The PDK used here is ASAP7 with modified .lib files: the timing, capacitance and power values were changed, while the .lef, .gds and wire RC files are unchanged. All results below are for the modified .lib, and differ from what the original PDK gives.

`src/rtl/bit_count_controller_if.sv`:
```
// Command channel into the bit counter sequencer: valid/ready handshake plus
// the opcode, its argument and the prescale divider sampled at run start.
interface bit_count_controller_if #(
  parameter int WIDTH      = 4,
  parameter int PRESCALE_W = 8
);
  logic                  cmd_valid;
  logic                  cmd_ready;
  logic [1:0]            cmd_op;
  logic [WIDTH-1:0]      cmd_arg;
  logic [PRESCALE_W-1:0] div;

  modport master (output cmd_valid, cmd_op, cmd_arg, div, input cmd_ready);
  modport slave  (input cmd_valid, cmd_op, cmd_arg, div, output cmd_ready);
endinterface

```
`src/rtl/bit_count_controller.sv`:
```
// Command-driven sequencer owning the WIDTH-bit count register: clear, load,
// counted or free runs with a prescaler, pause and abort.
module bit_count_controller #(
  parameter int WIDTH      = 4,
  parameter int PRESCALE_W = 8
) (
  input  logic                   clk,
  input  logic                   rst,
  bit_count_controller_if.slave  cmd,
  input  logic                   pause,
  input  logic                   abort,
  output logic [WIDTH-1:0]       count,
  output logic                   busy,
  output logic                   done,
  output logic                   wrap
);

  localparam logic [1:0] OP_CLEAR    = 2'b00;
  localparam logic [1:0] OP_LOAD     = 2'b01;
  localparam logic [1:0] OP_RUN_N    = 2'b10;

  typedef enum logic [1:0] {
    S_IDLE  = 2'd0,
    S_RUN   = 2'd1,
    S_PAUSE = 2'd2,
    S_DONE  = 2'd3
  } state_t;

  state_t                r_state;
  state_t                w_state_nxt;
  logic [WIDTH-1:0]      r_count;
  logic [WIDTH-1:0]      r_rem;
  logic [PRESCALE_W-1:0] r_pre;
  logic [PRESCALE_W-1:0] r_div_q;
  logic                  r_free;
  logic                  r_wrap;
  logic                  w_accept;
  logic                  w_tick;
  logic                  w_step;

  assign cmd.cmd_ready = !rst && (r_state == S_IDLE);
  assign w_accept      = cmd.cmd_valid && cmd.cmd_ready;
  assign w_tick        = (r_pre == r_div_q);

  // A PAUSE cycle with pause released acts as a RUN cycle, so a run is
  // delayed by exactly the number of cycles pause was held high.
  always_comb begin
    w_state_nxt = r_state;
    w_step      = 1'b0;
    case (r_state)
      S_IDLE: begin
        if (w_accept && cmd.cmd_op[1]) begin
          if (cmd.cmd_op == OP_RUN_N && cmd.cmd_arg == '0) w_state_nxt = S_DONE;
          else                                             w_state_nxt = S_RUN;
        end
      end
      S_RUN, S_PAUSE: begin
        if (abort) begin
          w_state_nxt = S_IDLE;
        end else if (pause) begin
          w_state_nxt = S_PAUSE;
        end else begin
          w_step      = 1'b1;
          w_state_nxt = S_RUN;
          if (w_tick && !r_free && r_rem == WIDTH'(1)) w_state_nxt = S_DONE;
        end
      end
      S_DONE:  w_state_nxt = S_IDLE;
      default: w_state_nxt = S_IDLE;
    endcase
  end

  always_ff @(posedge clk) begin
    if (rst) begin
      r_state <= S_IDLE;
      r_count <= '0;
      r_rem   <= '0;
      r_pre   <= '0;
      r_div_q <= '0;
      r_free  <= 1'b0;
      r_wrap  <= 1'b0;
    end else begin
      r_state <= w_state_nxt;
      r_wrap  <= 1'b0;
      if (w_accept) begin
        case (cmd.cmd_op)
          OP_CLEAR: r_count <= '0;
          OP_LOAD:  r_count <= cmd.cmd_arg;
          default: begin
            r_rem   <= cmd.cmd_arg;
            r_div_q <= cmd.div;
            r_pre   <= '0;
            r_free  <= cmd.cmd_op[0];
          end
        endcase
      end
      if (w_step) begin
        if (w_tick) begin
          r_pre   <= '0;
          r_count <= r_count + WIDTH'(1);
          r_rem   <= r_rem - WIDTH'(1);
          r_wrap  <= &r_count;
        end else begin
          r_pre <= r_pre + PRESCALE_W'(1);
        end
      end
    end
  end

  assign count = r_count;
  assign busy  = (r_state != S_IDLE);
  assign done  = (r_state == S_DONE);
  assign wrap  = r_wrap;

endmodule

```
`src/flat_wrapper.sv`:
```
// flat-port wrapper written by rule: the top's interface ports become plain ports
module bit_count_controller_flat 
#(
  parameter int WIDTH      = 4,
  parameter int PRESCALE_W = 8
)
  (clk, rst, pause, abort, count, busy, done, wrap, cmd_cmd_valid, cmd_cmd_op, cmd_cmd_arg, cmd_div, cmd_cmd_ready);
  bit_count_controller_if #(.WIDTH(WIDTH), .PRESCALE_W(PRESCALE_W)) cmd_i ();
  input  logic clk;
  input  logic rst;
  input  logic pause;
  input  logic abort;
  output logic [WIDTH-1:0] count;
  output logic busy;
  output logic done;
  output logic wrap;
  input wire logic [$bits(cmd_i.cmd_valid)-1:0] cmd_cmd_valid;
  input wire logic [$bits(cmd_i.cmd_op)-1:0] cmd_cmd_op;
  input wire logic [$bits(cmd_i.cmd_arg)-1:0] cmd_cmd_arg;
  input wire logic [$bits(cmd_i.div)-1:0] cmd_div;
  output wire logic [$bits(cmd_i.cmd_ready)-1:0] cmd_cmd_ready;
  assign cmd_i.cmd_valid = cmd_cmd_valid;
  assign cmd_i.cmd_op = cmd_cmd_op;
  assign cmd_i.cmd_arg = cmd_cmd_arg;
  assign cmd_i.div = cmd_div;
  assign cmd_cmd_ready = cmd_i.cmd_ready;
  bit_count_controller #(.WIDTH(WIDTH), .PRESCALE_W(PRESCALE_W)) u_core (.clk(clk), .rst(rst), .cmd(cmd_i), .pause(pause), .abort(abort), .count(count), .busy(busy), .done(done), .wrap(wrap));
endmodule
```
`config.mk`:
```
export PLATFORM = asap7
export DESIGN_NAME = bit_count_controller_flat
export DESIGN_NICKNAME = d
export VERILOG_FILES = /design/src/rtl/bit_count_controller_if.sv /design/src/rtl/bit_count_controller.sv /design/src/flat_wrapper.sv
export SDC_FILE = /design/constraint.sdc
export NUM_CORES = 1
export LEC_CHECK = 0
export ABC_AREA = 1
export BUFFER_PORTS_ARGS = -buffer_cell BUFx2_ASAP7_75t_R
export CAP_MARGIN = 40
export CORE_UTILIZATION = 59
export CORNER = TC
export CTS_BUF_LIST = BUFx16f_ASAP7_75t_R
export DETAILED_ROUTE_END_ITERATION = 8
export PLACE_DENSITY = 0.79
export SKIP_CTS_REPAIR_TIMING = 1
export SLEW_MARGIN = 20
export SYNTH_ARGS = -nofsm -noshare
export SYNTH_HDL_FRONTEND = slang
export SYNTH_SLANG_ARGS = --single-unit
export TC_NLDM_LIB_FILES = /design/modified/asap7sc7p5t_AO_RVT_TT_nldm_211120.lib /design/modified/asap7sc7p5t_INVBUF_RVT_TT_nldm_220122.lib /design/modified/asap7sc7p5t_OA_RVT_TT_nldm_211120.lib /design/modified/asap7sc7p5t_SIMPLE_RVT_TT_nldm_211120.lib /design/modified/asap7sc7p5t_SEQ_RVT_TT_nldm_220123.lib
```
`constraint.sdc`:
```
# times in ps, capacitances in fF
create_clock -name clk -period 370 [get_ports clk]
set_input_delay 74 -clock clk [delete_from_list [all_inputs] [get_ports clk]]
set_output_delay 74 -clock clk [all_outputs]
set_load 3 [all_outputs]
```
`asap7_excerpts/config.mk`:
```
# Excerpt of asap7/config.mk
# A value set with ?= is a default, which the design's own settings replace.
export DONT_USE_CELLS          = *x1p*_ASAP7* *xp*_ASAP7*
export DONT_USE_CELLS          += SDF* ICG*
export IO_PLACER_H             ?= M4
export IO_PLACER_V             ?= M5
export PLACE_DENSITY ?= 0.60
export MIN_ROUTING_LAYER       ?= M2
export MIN_CLK_ROUTING_LAYER   ?= M4
export MAX_ROUTING_LAYER       ?= M7
```
`asap7_excerpts/tech.lef`:
```
# Excerpt of asap7/lef/asap7_tech_1x_201209.lef
LAYER M2
  TYPE ROUTING ;
  DIRECTION HORIZONTAL ;
  WIDTH 0.018 ;
  PITCH 0.045 0.036 ;
END M2
LAYER M3
  TYPE ROUTING ;
  DIRECTION VERTICAL ;
  PITCH 0.036 ;
  WIDTH 0.018 ;
END M3
LAYER M4
  TYPE ROUTING ;
  DIRECTION HORIZONTAL ;
  PITCH 0.048 ;
  WIDTH 0.024 ;
END M4
LAYER M5
  TYPE ROUTING ;
  DIRECTION VERTICAL ;
  PITCH 0.048 ;
  WIDTH 0.024 ;
END M5
LAYER M6
  TYPE ROUTING ;
  DIRECTION HORIZONTAL ;
  PITCH 0.064 ;
  WIDTH 0.032 ;
END M6
LAYER M7
  TYPE ROUTING ;
  DIRECTION VERTICAL ;
  PITCH 0.064 ;
  WIDTH 0.032 ;
  TYPE ROUTING ;
  DIRECTION VERTICAL ;
END M7
# Excerpt of asap7/lef/asap7sc7p5t_28_R_1x_220121a.lef
SITE asap7sc7p5t
  CLASS CORE ;
  SIZE 0.054 BY 0.270 ;
END asap7sc7p5t
```
`asap7_excerpts/setRC.tcl`:
```
# Excerpt of asap7/setRC.tcl
# Resistance in kohm and capacitance in fF, per um of wire. Final timing uses extracted values instead.
set_layer_rc -layer M2 -resistance 4.62311E-02 -capacitance 1.84542E-01
set_layer_rc -layer M3 -resistance 3.63251E-02 -capacitance 1.53955E-01
set_layer_rc -layer M4 -resistance 2.03083E-02 -capacitance 1.89434E-01
set_layer_rc -layer M5 -resistance 1.93005E-02 -capacitance 1.71593E-01
set_layer_rc -layer M6 -resistance 1.18619E-02 -capacitance 1.76146E-01
set_layer_rc -layer M7 -resistance 1.25311E-02 -capacitance 1.47030E-01
set_wire_rc -signal -resistance 3.23151E-02 -capacitance 1.73323E-01
set_wire_rc -clock -resistance 5.13971E-02 -capacitance 1.44549E-01
```
`asap7_excerpts/modified/cells.lib`:
```
/* modified .lib: these are not the original PDK's values */
/* Excerpt of the modified library that the flow read. Cells: for some kinds of gate, the type with
   the most instances after synthesis of run 1. It also covers part of the worst setup path after
   synthesis of run 1. Some of that path's arcs have their delay table, with only the index points
   near the path's slews and loads. Where several tables fit an arc's edges, the slowest sets its
   delay; tables that set no delay on this path are left out. Further tables are examples, with
   their first few index points only. Units and nominal conditions, the same in each file, are given
   once. Other cells, attributes and tables are omitted. */
/* /design/modified/asap7sc7p5t_AO_RVT_TT_nldm_211120.lib (modified) */
library (asap7sc7p5t_AO_RVT_TT_nldm_211120) {
  delay_model : table_lookup;
  capacitive_load_unit (1,ff);
  leakage_power_unit : "1pW";
  time_unit : "1ps";
  voltage_unit : "1V";
  input_threshold_pct_fall : 50;
  input_threshold_pct_rise : 50;
  nom_voltage : 0.7;
  output_threshold_pct_fall : 50;
  output_threshold_pct_rise : 50;
  slew_lower_threshold_pct_fall : 10;
  slew_lower_threshold_pct_rise : 10;
  slew_upper_threshold_pct_fall : 90;
  slew_upper_threshold_pct_rise : 90;
  lu_table_template (delay_template_7x7_x1) {
    variable_1 : input_net_transition;
    variable_2 : total_output_net_capacitance;
  }
  cell (AO21x1_ASAP7_75t_R) {
    area : 0.08748;
    leakage_power () {
      value : 92.2131;
    }
    pin (Y) {
      direction : output;
      function : "(A1 * A2) + (B)";
      timing () {
        related_pin : "A1";
        timing_sense : positive_unate;
        timing_type : combinational;
        cell_rise (delay_template_7x7_x1) {
          index_1 ("5, 10, 20");
          index_2 ("0.72, 1.44, 2.88");
          values ( \
            "26.0842, 31.2038, 40.5068", \
            "27.8174, 32.9346, 42.229", \
            "31.0011, 36.1237, 45.437" \
          );
        }
      }
    }
    pin (A1) {
      direction : input;
      capacitance : 0.578266;
    }
    pin (A2) {
      direction : input;
      capacitance : 0.592821;
    }
    pin (B) {
      direction : input;
      capacitance : 0.593566;
    }
  }
}
/* /design/modified/asap7sc7p5t_INVBUF_RVT_TT_nldm_220122.lib (modified) */
library (asap7sc7p5t_INVBUF_RVT_TT_nldm_211120) {
  lu_table_template (delay_template_7x7_x1) {
    variable_1 : input_net_transition;
    variable_2 : total_output_net_capacitance;
  }
  cell (BUFx3_ASAP7_75t_R) {
    area : 0.08748;
    leakage_power () {
      value : 139.152;
    }
    pin (Y) {
      direction : output;
      function : "A";
      timing () {
        related_pin : "A";
        timing_sense : positive_unate;
        timing_type : combinational;
        cell_rise (delay_template_7x7_x1) {
          index_1 ("5, 10, 20");
          index_2 ("1.44, 2.88, 5.76");
          values ( \
            "17.7896, 20.5819, 25.4786", \
            "19.8453, 22.6236, 27.5173", \
            "23.6632, 26.4139, 31.2748" \
          );
        }
      }
    }
    pin (A) {
      direction : input;
      capacitance : 0.774396;
    }
  }
  cell (INVx1_ASAP7_75t_R) {
    area : 0.04374;
    leakage_power () {
      value : 60.879;
    }
    pin (Y) {
      direction : output;
      function : "!A";
    }
    pin (A) {
      direction : input;
      capacitance : 0.743914;
    }
  }
  cell (INVx3_ASAP7_75t_R) {
    area : 0.0729;
    pin (Y) {
      direction : output;
      function : "!A";
      timing () {
        related_pin : "A";
        timing_sense : negative_unate;
        timing_type : combinational;
        cell_rise (delay_template_7x7_x1) {
          index_1 ("10, 20, 40, 80");
          index_2 ("2.88, 5.76, 11.52");
          values ( \
            "13.8594, 19.4608, 30.6108", \
            "18.4153, 24.9527, 36.0404", \
            "24.9404, 33.8784, 47.1598", \
            "33.7213, 46.0045, 64.454" \
          );
        }
      }
    }
    pin (A) {
      direction : input;
      capacitance : 2.12023;
    }
  }
}
/* /design/modified/asap7sc7p5t_OA_RVT_TT_nldm_211120.lib (modified) */
library (asap7sc7p5t_OA_RVT_TT_nldm_211120) {
  lu_table_template (delay_template_7x7_x1) {
    variable_1 : input_net_transition;
    variable_2 : total_output_net_capacitance;
  }
  cell (OAI21x1_ASAP7_75t_R) {
    area : 0.11664;
    leakage_power () {
      value : 177.908;
    }
    pin (Y) {
      direction : output;
      function : "(!A1 * !A2) + (!B)";
      timing () {
        related_pin : "A1";
        timing_sense : negative_unate;
        timing_type : combinational;
        cell_rise (delay_template_7x7_x1) {
          index_1 ("5, 10, 20");
          index_2 ("0.72, 1.44");
          values ( \
            "16.8405, 21.4857", \
            "19.3132, 24.005", \
            "24.4422, 29.3775" \
          );
        }
      }
    }
    pin (A1) {
      direction : input;
      capacitance : 1.10128;
    }
    pin (A2) {
      direction : input;
      capacitance : 0.942972;
    }
    pin (B) {
      direction : input;
      capacitance : 1.23818;
    }
  }
}
/* /design/modified/asap7sc7p5t_SIMPLE_RVT_TT_nldm_211120.lib (modified) */
library (asap7sc7p5t_SIMPLE_RVT_TT_nldm_211120) {
  lu_table_template (delay_template_7x7_x1) {
    variable_1 : input_net_transition;
    variable_2 : total_output_net_capacitance;
  }
  power_lut_template (power_template_7x7_x1) {
    variable_1 : input_transition_time;
    variable_2 : total_output_net_capacitance;
  }
  cell (AND3x1_ASAP7_75t_R) {
    area : 0.08748;
    leakage_power () {
      value : 112.851;
    }
    pin (Y) {
      direction : output;
      function : "(A * B * C)";
      timing () {
        related_pin : "A";
        timing_sense : positive_unate;
        timing_type : combinational;
        cell_rise (delay_template_7x7_x1) {
          index_1 ("5, 10");
          index_2 ("0.72, 1.44");
          values ( \
            "28.4742, 33.3913", \
            "30.1587, 35.1373" \
          );
        }
      }
    }
    pin (A) {
      direction : input;
      capacitance : 0.62514;
    }
    pin (B) {
      direction : input;
      capacitance : 0.586196;
    }
    pin (C) {
      direction : input;
      capacitance : 0.585427;
    }
  }
  cell (NAND2x1_ASAP7_75t_R) {
    area : 0.08748;
    leakage_power () {
      value : 66.6019;
    }
    pin (Y) {
      direction : output;
      function : "(!A) + (!B)";
      timing () {
        related_pin : "A";
        timing_sense : negative_unate;
        timing_type : combinational;
        cell_rise (delay_template_7x7_x1) {
          index_1 ("10, 20, 40, 80");
          index_2 ("0.72, 1.44, 2.88");
          values ( \
            "10.5205, 13.184, 18.1971", \
            "13.7031, 16.3164, 21.3916", \
            "18.5584, 22.0287, 27.9663", \
            "25.3963, 30.3173, 38.2383" \
          );
        }
      }
      internal_power () {
        related_pin : "B";
        rise_power (power_template_7x7_x1) {
          index_1 ("5, 10");
          index_2 ("0.72, 1.44, 2.88");
          values ( \
            "0.323805, 0.336685, 0.347118", \
            "0.311066, 0.321158, 0.332831" \
          );
        }
      }
    }
    pin (A) {
      direction : input;
      capacitance : 0.871361;
    }
    pin (B) {
      direction : input;
      capacitance : 0.871491;
    }
  }
  cell (NOR2x1_ASAP7_75t_R) {
    area : 0.08748;
    leakage_power () {
      value : 62.3677;
    }
    pin (Y) {
      direction : output;
      function : "(!A * !B)";
      timing () {
        related_pin : "B";
        timing_sense : negative_unate;
        timing_type : combinational;
        cell_fall (delay_template_7x7_x1) {
          index_1 ("10, 20, 40");
          index_2 ("2.88, 5.76");
          values ( \
            "24.5028, 38.4103", \
            "29.6018, 43.6555", \
            "39.0444, 54.2268" \
          );
        }
      }
    }
    pin (A) {
      direction : input;
      capacitance : 1.14155;
    }
    pin (B) {
      direction : input;
      capacitance : 1.15959;
    }
  }
  cell (OR3x1_ASAP7_75t_R) {
    area : 0.08748;
    leakage_power () {
      value : 135.338;
    }
    pin (Y) {
      direction : output;
      function : "(A) + (B) + (C)";
      timing () {
        related_pin : "A";
        timing_sense : positive_unate;
        timing_type : combinational;
        cell_rise (delay_template_7x7_x1) {
          index_1 ("5, 10, 20");
          index_2 ("0.72, 1.44");
          values ( \
            "19.5579, 24.0565", \
            "22.0212, 26.5113", \
            "26.2474, 30.7484" \
          );
        }
      }
    }
    pin (A) {
      direction : input;
      capacitance : 0.514613;
    }
    pin (B) {
      direction : input;
      capacitance : 0.481164;
    }
    pin (C) {
      direction : input;
      capacitance : 0.481413;
    }
  }
  cell (XNOR2x2_ASAP7_75t_R) {
    area : 0.16038;
    leakage_power () {
      value : 248.364;
    }
    pin (Y) {
      direction : output;
      function : "(A * B) + (!A * !B)";
      timing () {
        related_pin : "A";
        timing_sense : negative_unate;
        timing_type : combinational;
        when : "!B";
        cell_fall (delay_template_7x7_x1) {
          index_1 ("40, 80");
          index_2 ("1.44, 2.88");
          values ( \
            "44.0643, 47.7572", \
            "50.7197, 54.3986" \
          );
        }
      }
      internal_power () {
        related_pin : "B";
        when : "!A";
        rise_power (power_template_7x7_x1) {
          index_1 ("5, 10");
          index_2 ("1.44, 2.88");
          values ( \
            "0.690464, 0.701516", \
            "0.684882, 0.695475" \
          );
        }
      }
    }
    pin (A) {
      direction : input;
      capacitance : 0.894843;
    }
    pin (B) {
      direction : input;
      capacitance : 0.86512;
    }
  }
}
/* /design/modified/asap7sc7p5t_SEQ_RVT_TT_nldm_220123.lib (modified) */
library (asap7sc7p5t_SEQ_RVT_TT_nldm_220123) {
  lu_table_template (delay_template_7x7) {
    variable_1 : input_net_transition;
    variable_2 : total_output_net_capacitance;
  }
  power_lut_template (passive_power_template_7x1) {
    variable_1 : input_transition_time;
  }
  cell (DFFHQNx1_ASAP7_75t_R) {
    area : 0.2916;
    leakage_power () {
      value : 220.548;
    }
    pin (QN) {
      direction : output;
      function : "IQN";
      timing () {
        related_pin : "CLK";
        timing_sense : non_unate;
        timing_type : rising_edge;
        cell_rise (delay_template_7x7) {
          index_1 ("5, 10");
          index_2 ("2.88, 5.76");
          values ( \
            "86.5576, 105.854", \
            "89.0703, 108.364" \
          );
        }
      }
    }
    pin (CLK) {
      direction : input;
      capacitance : 0.403526;
      internal_power () {
        when : "(!D * !QN)";
        fall_power (passive_power_template_7x1) {
          index_1 ("5, 10, 20");
          values ( \
            "0.556622, 0.553293, 0.547571" \
          );
        }
      }
    }
    pin (D) {
      direction : input;
      capacitance : 0.474999;
    }
    ff (IQN,IQNN) {
      clocked_on : "CLK";
      next_state : "!D";
    }
  }
}
```
The following results are with the modified .lib, not the original.
Word-level counts from Yosys, hierarchy flattened
Cells that the tools add are included.
- register bits after elaboration: 28
- bits in latches: 0
- bits in writable memories: 0
- bits in read-only memories: 0
- input port bits: 19
- output and inout bits: 8
- word-level logic and storage cells: 62
- memories kept: 0
- $add $sub $neg: 3
- $mul: 0
- divide/modulo/power cells: 0
- $lt $le $gt $ge: 0
- equality and inequality tests: 9
- shift-type cells: 0
- multiplexer cells: 21
- bitwise logic cells: 3
- reduce and logical (&&, ||, !) cells: 19
- operator list (cell ; count):
    $mux W8 ; 4
    $mux W4 ; 7
    $mux W2 ; 5
    $add A8 B1 Y8 const B ; 1
    $eq A8 B8 Y1 ; 1
    $pmux W4 S2 ; 1
    $eq A2 B2 Y1 const B ; 3
    $logic_and A1 B1 Y1 ; 6
    $pmux W2 S3 ; 1
    $add A4 B1 Y4 const B ; 1
    $eq A2 B1 Y1 const B ; 2
    $eq A4 B1 Y1 const B ; 1
    $logic_not A2 Y1 ; 2
    $logic_not A4 Y1 ; 1
    $reduce_and A2 Y1 ; 2
    $reduce_and A4 Y1 ; 1
    $reduce_bool A2 Y1 ; 2
    $reduce_or A2 Y1 ; 2
    $sub A4 B1 Y4 const B ; 1
    $mux W1 ; 3
    $not A1 Y1 ; 3
    $reduce_or A3 Y1 ; 1
    $logic_not A1 Y1 ; 2
    $ne A2 B1 Y1 const B ; 1
    $ne A2 B2 Y1 const B ; 1

Logic depth before layout (Yosys ltp)
Gate-level depths: netlist of run 1.
- word-level depth: 7
- gate-level depth with buffers: 11
- mapped depth without buffers: 11

Worst setup path after synthesis of run 1
No wires, ideal clock.
- path type: reg-to-reg
- from: register u_core.r_pre[1]
- to: register u_core.r_pre[3]
- setup time: 29.1 ps
- arrival time: 300.9 ps
- required time: 340.9 ps
- setup slack: 40.0 ps
- stages on the path, launching flop included: 11
- period minus slack after synthesis: 330.0 ps
- cell sequence: DFFHQNx1 > XNOR2x2 > NAND2x1 > NOR2x1 > NAND2x1 > NAND2x1 > INVx3 > NAND2x1 > NAND2x1 > NAND2x1 > INVx2
- word-level cells in the longest chain between the ends: 3
- ends and longest elaborated chain (item ; RTL line ; text):
    start, declared ; bit_count_controller.sv:33 ; logic [PRESCALE_W-1:0] r_pre;
    start signal, assigned ; bit_count_controller.sv:104 ; r_pre <= r_pre + PRESCALE_W'(1);
    $add A8 B1 Y8 or $eq A8 B8 Y1 (tied branches) ; bit_count_controller.sv:104, bit_count_controller.sv:43 ;
    $mux W8 (*) ; bit_count_controller.sv:98 ; if (w_tick) begin
    $mux W8 (*) ; bit_count_controller.sv:97 ; if (w_step) begin
Every way passes the cells marked *; elsewhere a longest branch is shown, timed or not.
A chain may end at the register's enable or synchronous reset.

Worst setup path in the final report of run 1
- from: register u_core.r_state[1]
- to: register u_core.r_pre[0]
- word-level cells in the longest chain between the ends: 5
- ends and longest elaborated chain (item ; RTL line ; text):
    start, declared ; bit_count_controller.sv:29 ; state_t r_state;
    start signal, assigned ; bit_count_controller.sv:83 ; r_state <= w_state_nxt;
    $eq A2 B1 Y1 (tied with other cells) ; bit_count_controller.sv:50 ; case (r_state)
    $reduce_or A2 Y1 or $logic_and A1 B1 Y1 (tied branches) ; bit_count_controller.sv:50, bit_count_controller.sv:41 ;
    $mux W1 or $logic_and A1 B1 Y1 (tied branches) ; bit_count_controller.sv:50, bit_count_controller.sv:42 ;
    $ne A2 B1 Y1 (no source line) or $reduce_bool A2 Y1 (tied branches) ; - ;
    $reduce_and A2 Y1 (no source line) ; - ;
Several ways; a longest one is shown, not always the timed one.

Cells and area after synthesis of run 1, for the excerpt's cell types
- instances and area (cell ; count ; total area (um^2)):
    NAND2x1 ; 73 ; 6.386
    INVx1 ; 40 ; 1.750
    DFFHQNx1 ; 28 ; 8.165
    OAI21x1 ; 14 ; 1.633
    XNOR2x2 ; 11 ; 1.764
    AO21x1 ; 10 ; 0.875
    NOR2x1 ; 8 ; 0.700
    OR3x1 ; 5 ; 0.437
    INVx3 ; 3 ; 0.219
    AND3x1 ; 2 ; 0.175
    BUFx3 ; 2 ; 0.175
    other types (13) ; 62 ; 8.034
    all cells ; 258 ; 30.312

Worst setup path after synthesis of run 1, arc by arc
No wires, ideal clock.
- path type: reg-to-reg
- clock arrival at the launching flip-flop: 0.0 ps
- arcs (cell ; timing arc ; edges ; slew at the input (ps) ; output load (fF) ; cell delay (ps) ; arrival at the output (ps)):
    DFFHQNx1 ; CLK->QN ; rise->rise ; 0.0 ; 3.66 ; 89.3 ; 89.3
    XNOR2x2 ; A->Y ; rise->fall ; 63.1 ; 0.84 ; 46.4 ; 135.6
    NAND2x1 ; A->Y ; fall->rise ; 11.0 ; 1.90 ; 15.1 ; 150.8
    NOR2x1 ; B->Y ; rise->fall ; 20.6 ; 4.23 ; 36.5 ; 187.3
    NAND2x1 ; A->Y ; fall->rise ; 51.8 ; 0.87 ; 21.4 ; 208.6
    NAND2x1 ; B->Y ; rise->fall ; 21.5 ; 5.89 ; 23.4 ; 232.0
    INVx3 ; A->Y ; fall->rise ; 37.5 ; 3.48 ; 26.0 ; 258.0
    NAND2x1 ; B->Y ; rise->fall ; 29.3 ; 0.84 ; 10.5 ; 268.4
    NAND2x1 ; A->Y ; fall->rise ; 12.0 ; 0.87 ; 11.7 ; 280.1
    NAND2x1 ; B->Y ; rise->fall ; 13.2 ; 1.43 ; 9.7 ; 289.9
    INVx2 ; A->Y ; fall->rise ; 15.5 ; 0.48 ; 11.0 ; 300.9
- arrival time: 300.9 ps
- required time: 340.9 ps
- setup slack: 40.0 ps

The following results are with the modified .lib, not the original.
==> out/qor.log, run 1 <==
INFO  pwr            peakVddDrop=3.49mV
INFO  die            die_w=9.17um
INFO  routing        postRouteAntennaNets=0
INFO  logic_synthesis synth_sequential_area_ratio=0.269
INFO  worst_setup_path worstPathRequired=398ps
INFO  placed_design  place.port_buffers=26
INFO  pwr            finalPower=0.263mW
INFO  logic_synthesis synth_top_flop_cell=DFFHQNx1_ASAP7_75t_R
INFO  sta            final_max_slew_viol_count=0
INFO  clock_network  clock_latency=45ps
INFO  logic_synthesis synth_largest_area_cell=DFFHQNx1_ASAP7_75t_R
INFO  grt            first_global_vias=1762
INFO  die            initial_core_util=0.606
INFO  clock_network  cts_buffers=3
INFO  pwr            powerDensity=7580nW/um2
INFO  sta            timing.final.setup_violations=0
INFO  cells_and_area nets=310
INFO  worst_setup_path critical_path_class=flop to flop
INFO  grt            grt_max_degree=28
INFO  clock_network  clockBufferDepth=2
INFO  die            die_area=84.0um2
INFO  worst_setup_path crit_path_max_fanout=21
INFO  sta            finClkSkew=2.43ps
INFO  sta            hold_violations=0
INFO  cells_and_area finish.instance_area=34.7um2
INFO  routing        route.vias.total=1837
INFO  clock_network  clkTransAtPathRegs=13ps
INFO  cells_and_area area_growth_from_synthesis_to_layout=14.6%
INFO  die            placeableCoreArea=50.0um2
INFO  clock_network  cts.root.buffer_cell=BUFx16f_ASAP7_75t_R
INFO  grt            grt_usage=0.0642
INFO  worst_hold_path hold_path_class=primary input to flop
INFO  routing        postRouteWirelength=423um
INFO  routing        detailedRoute.firstIterationViolations=32
INFO  logic_synthesis synthesis.nets=277
INFO  logic_synthesis synth.ff_latch_count=28
INFO  logic_synthesis synthesis.area_per_instance=0.117um2
INFO  logic_synthesis synth.distinct_cells=24
INFO  pwr            power.leakage=29.0nW
INFO  flow_run       max-cap-violations=0
INFO  sta            achievable-frequency=2880MHz
INFO  die            num_rows=26
INFO  sta            layout_worst_path_cycle_share=0.940
INFO  sta            totalNegativeSetupSlack=0ps
INFO  logic_synthesis synth_top_cells_by_count=NAND2x1_ASAP7_75t_R, INVx1_ASAP7_75t_R, DFFHQNx1_ASAP7_75t_R
INFO  cells_and_area fin_util=0.694
INFO  cells_and_area num_antenna_cells=0
INFO  sta            period_needed=348ps
INFO  worst_setup_path setup.worst_path.start_class=flop
INFO  routing        routed_wire_length_per_instance=1.24um
INFO  sta            hold_ws=70.0ps
INFO  routing        drc_errors_left=0
INFO  sta            grt_setup_unrepaired=no
INFO  logic_synthesis async_sr_flop_fraction=0
INFO  routing        firstDrtPassIters=2
INFO  die            chipHeight=9.17um
INFO  logic_synthesis post-synth-top-count-cell=NAND2x1_ASAP7_75t_R
INFO  sta            slew_at_the_pin_closest_to_its_max_slew_limit=121ps
INFO  placed_design  dpl-instance-area=33.7um2
INFO  clock_network  cts_sinks=28
INFO  logic_synthesis netlist_area=30.3um2
INFO  logic_synthesis number_of_warning_messages_in_the_yosys_log=1
INFO  grt            globalRoute.totalOverflow=0
INFO  sta            setup_slack=22.3ps
INFO  placed_design  detailed_place_hpwl=346um
INFO  placed_design  pre_cts_slack=12.3ps
INFO  grt            grt_pass1_wl=714um
INFO  logic_synthesis post_synth_inst_count=258
INFO  sta            slew_headroom=0.623
INFO  worst_setup_path data_arrival_time_of_the_critical_path=375ps
INFO  logic_synthesis synth.area.top_cells=DFFHQNx1_ASAP7_75t_R, NAND2x1_ASAP7_75t_R, NAND3x1_ASAP7_75t_R, XNOR2x2_ASAP7_75t_R, INVx1_ASAP7_75t_R
INFO  logic_synthesis yosys.area.top_type_share=0.269
INFO  placed_design  dp.cells=338
INFO  cells_and_area drive_above_1_share=0.300
INFO  cells_and_area layout.cells.non_filler=342
INFO  worst_setup_path worst_setup_path_end_kind=flop
INFO  status         run_status=complete, no violations
INFO  placed_design  gp_routability_congestion=0.522
INFO  clock_network  ctsHtreeMaxLevel=1
INFO  die            ios=27
INFO  clock_network  cts_tree=done
INFO  routing        routed_via_density=5.37
[logic make-up after synthesis]
| logic type | synth area share |
|---|---|
| AOI/OAI and AO/OA | 0.0827 |
| xor gates and xnor gates | 0.106 |
| buffers and inverters | 0.127 |
| DFF | 0.269 |
| and+or+nand+nor | 0.415 |
[report_power, final]
part           internal [mW]  total (mW)  leakage (nW)  switching (mW)
registers             0.0910      0.0931          5.93         0.00214
clock network         0.0943       0.125          1.07          0.0304
logic                 0.0224      0.0453          22.0          0.0229
total                  0.208       0.263          29.0          0.0554
[layout by cell type (no fill, tap or decap)]
master,count
OR2x2_ASAP7_75t_R,1
NAND3x1_ASAP7_75t_R,21
INVx1_ASAP7_75t_R,41
DFFHQNx1_ASAP7_75t_R,28
INVx2_ASAP7_75t_R,18
BUFx2_ASAP7_75t_R,26
NAND2x2_ASAP7_75t_R,3
INVx4_ASAP7_75t_R,1
NOR2x2_ASAP7_75t_R,2
NOR2x1_ASAP7_75t_R,8
NAND2x1_ASAP7_75t_R,73
OR3x1_ASAP7_75t_R,5
OR4x1_ASAP7_75t_R,1
BUFx16f_ASAP7_75t_R,3
XNOR2x2_ASAP7_75t_R,11
XOR2x2_ASAP7_75t_R,9
INVx5_ASAP7_75t_R,1
INVx8_ASAP7_75t_R,1
AO21x1_ASAP7_75t_R,10
BUFx3_ASAP7_75t_R,6
OAI21x1_ASAP7_75t_R,14
INVx3_ASAP7_75t_R,3
AND3x1_ASAP7_75t_R,2
NAND3x2_ASAP7_75t_R,2
[cell type report]
class / count / area, um2
clock buffer: 3 / 0.962
clock inverter: 1 / 0.0437
fill: 257 / 15.3
inverter: 64 / 3.35
multi-input combinational: 162 / 18.3
sequential: 28 / 8.16
tap: 52 / 1.52
timing repair buffer: 32 / 2.42
[routing by layer]
metal / vias to the layer above / wire length [um] / GRT usage
M1: 823 / - / -
M2: 950 / 183 / 0.138
M3: 46 / 200 / 0.129
M4: 18 / 20 / 0.0201
M5: 0 / 18 / 0.0245
M6: 0 / 0 / 0
M7: - / 0 / 0
[path summary, 6_finish.rpt]
kind / from / to / slack (ps) / depth (start not counted)
setup / recovery: u_core.r_state[1]$_SDFFE_PP0P_ / u_core.r_pre[0]$_SDFFE_PP0P_ / 22 / 11
hold reg to reg: u_core.r_free$_SDFFE_PP0P_ / u_core.r_free$_SDFFE_PP0P_ / 101 / 3
setup reg to reg: u_core.r_state[1]$_SDFFE_PP0P_ / u_core.r_pre[0]$_SDFFE_PP0P_ / 22 / 11
hold / removal: cmd_cmd_arg[1] / u_core.r_rem[1]$_SDFF_PP0_ / 70 / 5
[worst max-delay path, stage by stage, from the launching register on]
cell                  delay, ps
DFFHQNx1_ASAP7_75t_R         95
NAND2x2_ASAP7_75t_R          31
INVx3_ASAP7_75t_R            21
NAND3x2_ASAP7_75t_R          19
INVx4_ASAP7_75t_R            15
NAND2x2_ASAP7_75t_R          42
NAND2x2_ASAP7_75t_R          20
INVx3_ASAP7_75t_R            29
NAND2x1_ASAP7_75t_R          14
OAI21x1_ASAP7_75t_R          16
NAND2x1_ASAP7_75t_R          11
INVx1_ASAP7_75t_R            15
[flip-flops by register name, indices dropped and copies added (netlist names)]
register	flops
u_core.r_state	2
u_core.wrap	1
u_core.r_div_q	8
u_core.r_pre	8
u_core.r_free	1
u_core.count	4
u_core.r_rem	4
Note: power is estimated with default switching activity, not from simulation.
==> inputs of run 2 (changes only) <==
--- a/config.mk
+++ b/config.mk
@@ -8,11 +8,11 @@
 export ABC_AREA = 1
 export BUFFER_PORTS_ARGS = -buffer_cell BUFx2_ASAP7_75t_R
 export CAP_MARGIN = 40
-export CORE_UTILIZATION = 59
+export CORE_UTILIZATION = 63
 export CORNER = TC
 export CTS_BUF_LIST = BUFx16f_ASAP7_75t_R
 export DETAILED_ROUTE_END_ITERATION = 8
-export PLACE_DENSITY = 0.79
+export PLACE_DENSITY = 0.84
 export SKIP_CTS_REPAIR_TIMING = 1
 export SLEW_MARGIN = 20
 export SYNTH_ARGS = -nofsm -noshare
==> constraint.sdc (replaced) <==
# times in ps, capacitances in fF
create_clock -name clk -period 430 [get_ports clk]
set_input_delay 86 -clock clk [delete_from_list [all_inputs] [get_ports clk]]
set_output_delay 86 -clock clk [all_outputs]
set_load 3 [all_outputs]
The following results are with the modified .lib, not the original.
==> out/qor.log, run 2 (same netlist as run 1, synthesis figures left out) <==
INFO  worst_setup_path worstPathRequired=456ps [was 398 ps]
INFO  sta            totalNegativeSetupSlack=0ps [unchanged]
INFO  routing        firstDrtPassIters=2 [unchanged]
INFO  die            ios=27 [unchanged]
INFO  pwr            combPwrFrac=0.172 [about the same]
INFO  sta            setup_slack=73.4ps [was 22.3 ps]
INFO  sta            final_max_slew_viol_count=0 [unchanged]
INFO  sta            period_needed=357ps [was 348 ps]
INFO  worst_setup_path cp_cell_sequence=NAND2x2 > INVx3 > NAND3x2 > INVx4 > NAND2x2 > NAND2x2 > INVx3 > NAND2x1 > OAI21x1 > NAND2x1 > INVx1 [unchanged]
INFO  worst_hold_path hold_path_class=primary input to flop [unchanged]
INFO  sta            finClkSkew=2.30ps [was 2.43 ps]
INFO  worst_setup_path cp_num_buf_inv=4 [unchanged]
INFO  sta            hold_ws=83.3ps [was 70.0 ps]
INFO  sta            timing.final.setup_violations=0 [unchanged]
INFO  clock_network  clockBufferDepth=2 [unchanged]
INFO  worst_setup_path data_arrival_time_of_the_critical_path=383ps [was 375 ps]
INFO  clock_network  cts_tree=done [unchanged]
INFO  placed_design  pre_cts_slack=66.9ps [was 12.3 ps]
INFO  clock_network  clock_latency=44ps [was 45 ps]
INFO  die            placeableCoreArea=46.3um2 [was 50.0 um2]
INFO  worst_setup_path crit_path_top_delay_cell=DFFHQNx1_ASAP7_75t_R [unchanged]
INFO  clock_network  cts.root.buffer_cell=BUFx16f_ASAP7_75t_R [unchanged]
INFO  flow_run       max-cap-violations=0 [unchanged]
INFO  clock_network  ctsHtreeMaxLevel=1 [unchanged]
INFO  placed_design  place.port_buffers=26 [unchanged]
INFO  cells_and_area final.fill_count=257 [unchanged]
INFO  routing        postRouteAntennaNets=0 [unchanged]
INFO  grt            globalRoute.totalOverflow=0 [unchanged]
INFO  clock_network  cts_sinks=28 [unchanged]
INFO  pwr            power.leakage=28.4nW [was 29.0 nW]
INFO  sta            achievable-frequency=2800MHz [was 2880 MHz]
INFO  pwr            powerDensity=6530nW/um2 [was 7580 nW/um2]
INFO  cells_and_area final_cell_mix=NAND2x1_ASAP7_75t_R, INVx1_ASAP7_75t_R, DFFHQNx1_ASAP7_75t_R [unchanged]
INFO  sta            slew_at_the_pin_closest_to_its_max_slew_limit=133ps [was 121 ps]
INFO  sta            hold_violations=0 [unchanged]
INFO  pwr            p_int=0.178mW [was 0.208 mW]
INFO  pwr            switching_part_of_the_total=0.204 [was 0.211]
INFO  cells_and_area num_antenna_cells=0 [unchanged]
INFO  pwr            finalPower=0.223mW [was 0.263 mW]
INFO  grt            grt_usage=0.0685 [was 0.0642]
INFO  cells_and_area area_growth_from_synthesis_to_layout=12.8% [was 14.6%]
INFO  routing        routed_via_density=5.61 [was 5.37]
INFO  worst_setup_path cpMostUsedCell=NAND2x2_ASAP7_75t_R [unchanged]
INFO  worst_setup_path critPathMaxStageDelay=95ps [about the same]
INFO  worst_setup_path worst_setup_path_end_kind=flop [unchanged]
INFO  sta            slew_headroom=0.584 [was 0.623]
INFO  die            initial_core_util=0.655 [was 0.606]
INFO  pwr            switchingPower=0.0455mW [was 0.0554 mW]
INFO  worst_setup_path setup.worst_path.start_class=flop [unchanged]
INFO  grt            first_global_vias=1794 [was 1762]
INFO  clock_network  clkTransAtPathRegs=12ps [was 13 ps]
INFO  routing        postRouteWirelength=417um [was 423 um]
INFO  clock_network  cts_buffers=3 [unchanged]
INFO  routing        routed_wire_length_per_instance=1.25um [was 1.24 um]
INFO  pwr            peakVddDrop=2.91mV [was 3.49 mV]
INFO  placed_design  detailed_place_hpwl=329um [was 346 um]
INFO  placed_design  gp_routability_congestion=0.520 [was 0.522]
INFO  die            chipHeight=8.94um [was 9.17 um]
INFO  die            num_rows=25 [was 26]
INFO  cells_and_area nets=305 [was 310]
INFO  routing        route.vias.total=1875 [was 1837]
INFO  cells_and_area reg_top3=u_core.r_div_q: 8 flops, u_core.r_pre: 8 flops [unchanged]
INFO  worst_setup_path crit_path_max_fanout=23 [was 21]
INFO  die            die_area=79.9um2 [was 84.0 um2]
INFO  pwr            part_of_the_power_in_registers=0.359 [was 0.354]
INFO  routing        detailedRoute.firstIterationViolations=39 [was 32]
INFO  cells_and_area commonest_non_fill_non_tap_cell_in_the_layout=NAND2x1_ASAP7_75t_R [unchanged]
INFO  worst_setup_path critical_path_class=flop to flop [unchanged]
INFO  sta            layout_worst_path_cycle_share=0.829 [was 0.940]
INFO  status         run_status=complete, no violations [unchanged]
INFO  worst_setup_path critical_path.top_delay_family=simple AND/OR/NAND/NOR gates [unchanged]
INFO  grt            grt_pass1_wl=711um [was 714 um]
INFO  cells_and_area drive_above_1_share=0.289 [was 0.300]
INFO  sta            grt_setup_unrepaired=no [unchanged]
INFO  pwr            clock_power_share=0.469 [was 0.474]
INFO  routing        drc_errors_left=0 [unchanged]
INFO  die            die_w=8.94um [was 9.17 um]
INFO  grt            grt_max_degree=28 [unchanged]
run 2: cell types whose count changed in the layout (fill, tap and decap cells not counted), sizes merged:
| cell | change |
|---|---|
| INV | -1 |
| BUF | -5 |
run 2: worst reg2reg max path: stages (launching register included):
cell,delay [ps]
DFFHQNx1_ASAP7_75t_R,95
NAND2x2_ASAP7_75t_R,31
INVx3_ASAP7_75t_R,21
NAND3x2_ASAP7_75t_R,19
INVx4_ASAP7_75t_R,16
NAND2x2_ASAP7_75t_R,46
NAND2x2_ASAP7_75t_R,24
INVx3_ASAP7_75t_R,30
NAND2x1_ASAP7_75t_R,15
OAI21x1_ASAP7_75t_R,17
NAND2x1_ASAP7_75t_R,11
INVx1_ASAP7_75t_R,15
run 2: worst paths after layout:
check	end	slack, ps	startpoint	cells after the start
min reg2reg	u_core.r_free$_SDFFE_PP0P_	101	u_core.r_free$_SDFFE_PP0P_	3
max reg2reg	u_core.r_pre[5]$_SDFFE_PP0P_	73	u_core.r_state[1]$_SDFFE_PP0P_	11
max	u_core.r_pre[5]$_SDFFE_PP0P_	73	u_core.r_state[1]$_SDFFE_PP0P_	11
min	u_core.r_rem[1]$_SDFF_PP0_	83	cmd_cmd_arg[1]	5
run 2: power groups by stage:
stage | logic (mW) | clock network, mW | registers [mW]
floorplan | 0.0312 | 0 | 0.0820
global placement | 0.0382 | 0 | 0.0822
detailed placement | 0.0384 | 0 | 0.0823
CTS | 0.0385 | 0.106 | 0.0803
global route | 0.0399 | 0.108 | 0.0803
finish | 0.0384 | 0.105 | 0.0803
run 2: per-stage QoR:
step / cells / area, um2 / utilization
global route: 334 / 34.2 / 0.739
CTS: 334 / 34.2 / 0.739
floorplan: 258 / 30.3 / -
detailed placement: 331 / 33.2 / 0.718
finish: 334 / 34.2 / 0.739
global placement: 331 / 33.2 / 0.718
run 2: cell type report:
cell class	count	area (um2)	share of cell area
multi-input combinational	162	18.3	0.535
sequential	28	8.16	0.239
inverter	64	3.35	0.0980
timing repair buffer	27	1.98	0.0580
tap	50	1.46	0.0426
clock buffer	3	0.962	0.0281
run 2: metal layers:
metal,up-vias,global-route usage,wire length (um)
M1,812,-,-
M2,986,0.149,172
M5,0,0.0264,17
M3,57,0.138,203
M7,-,0,0
M4,20,0.0189,23
M6,0,0,0
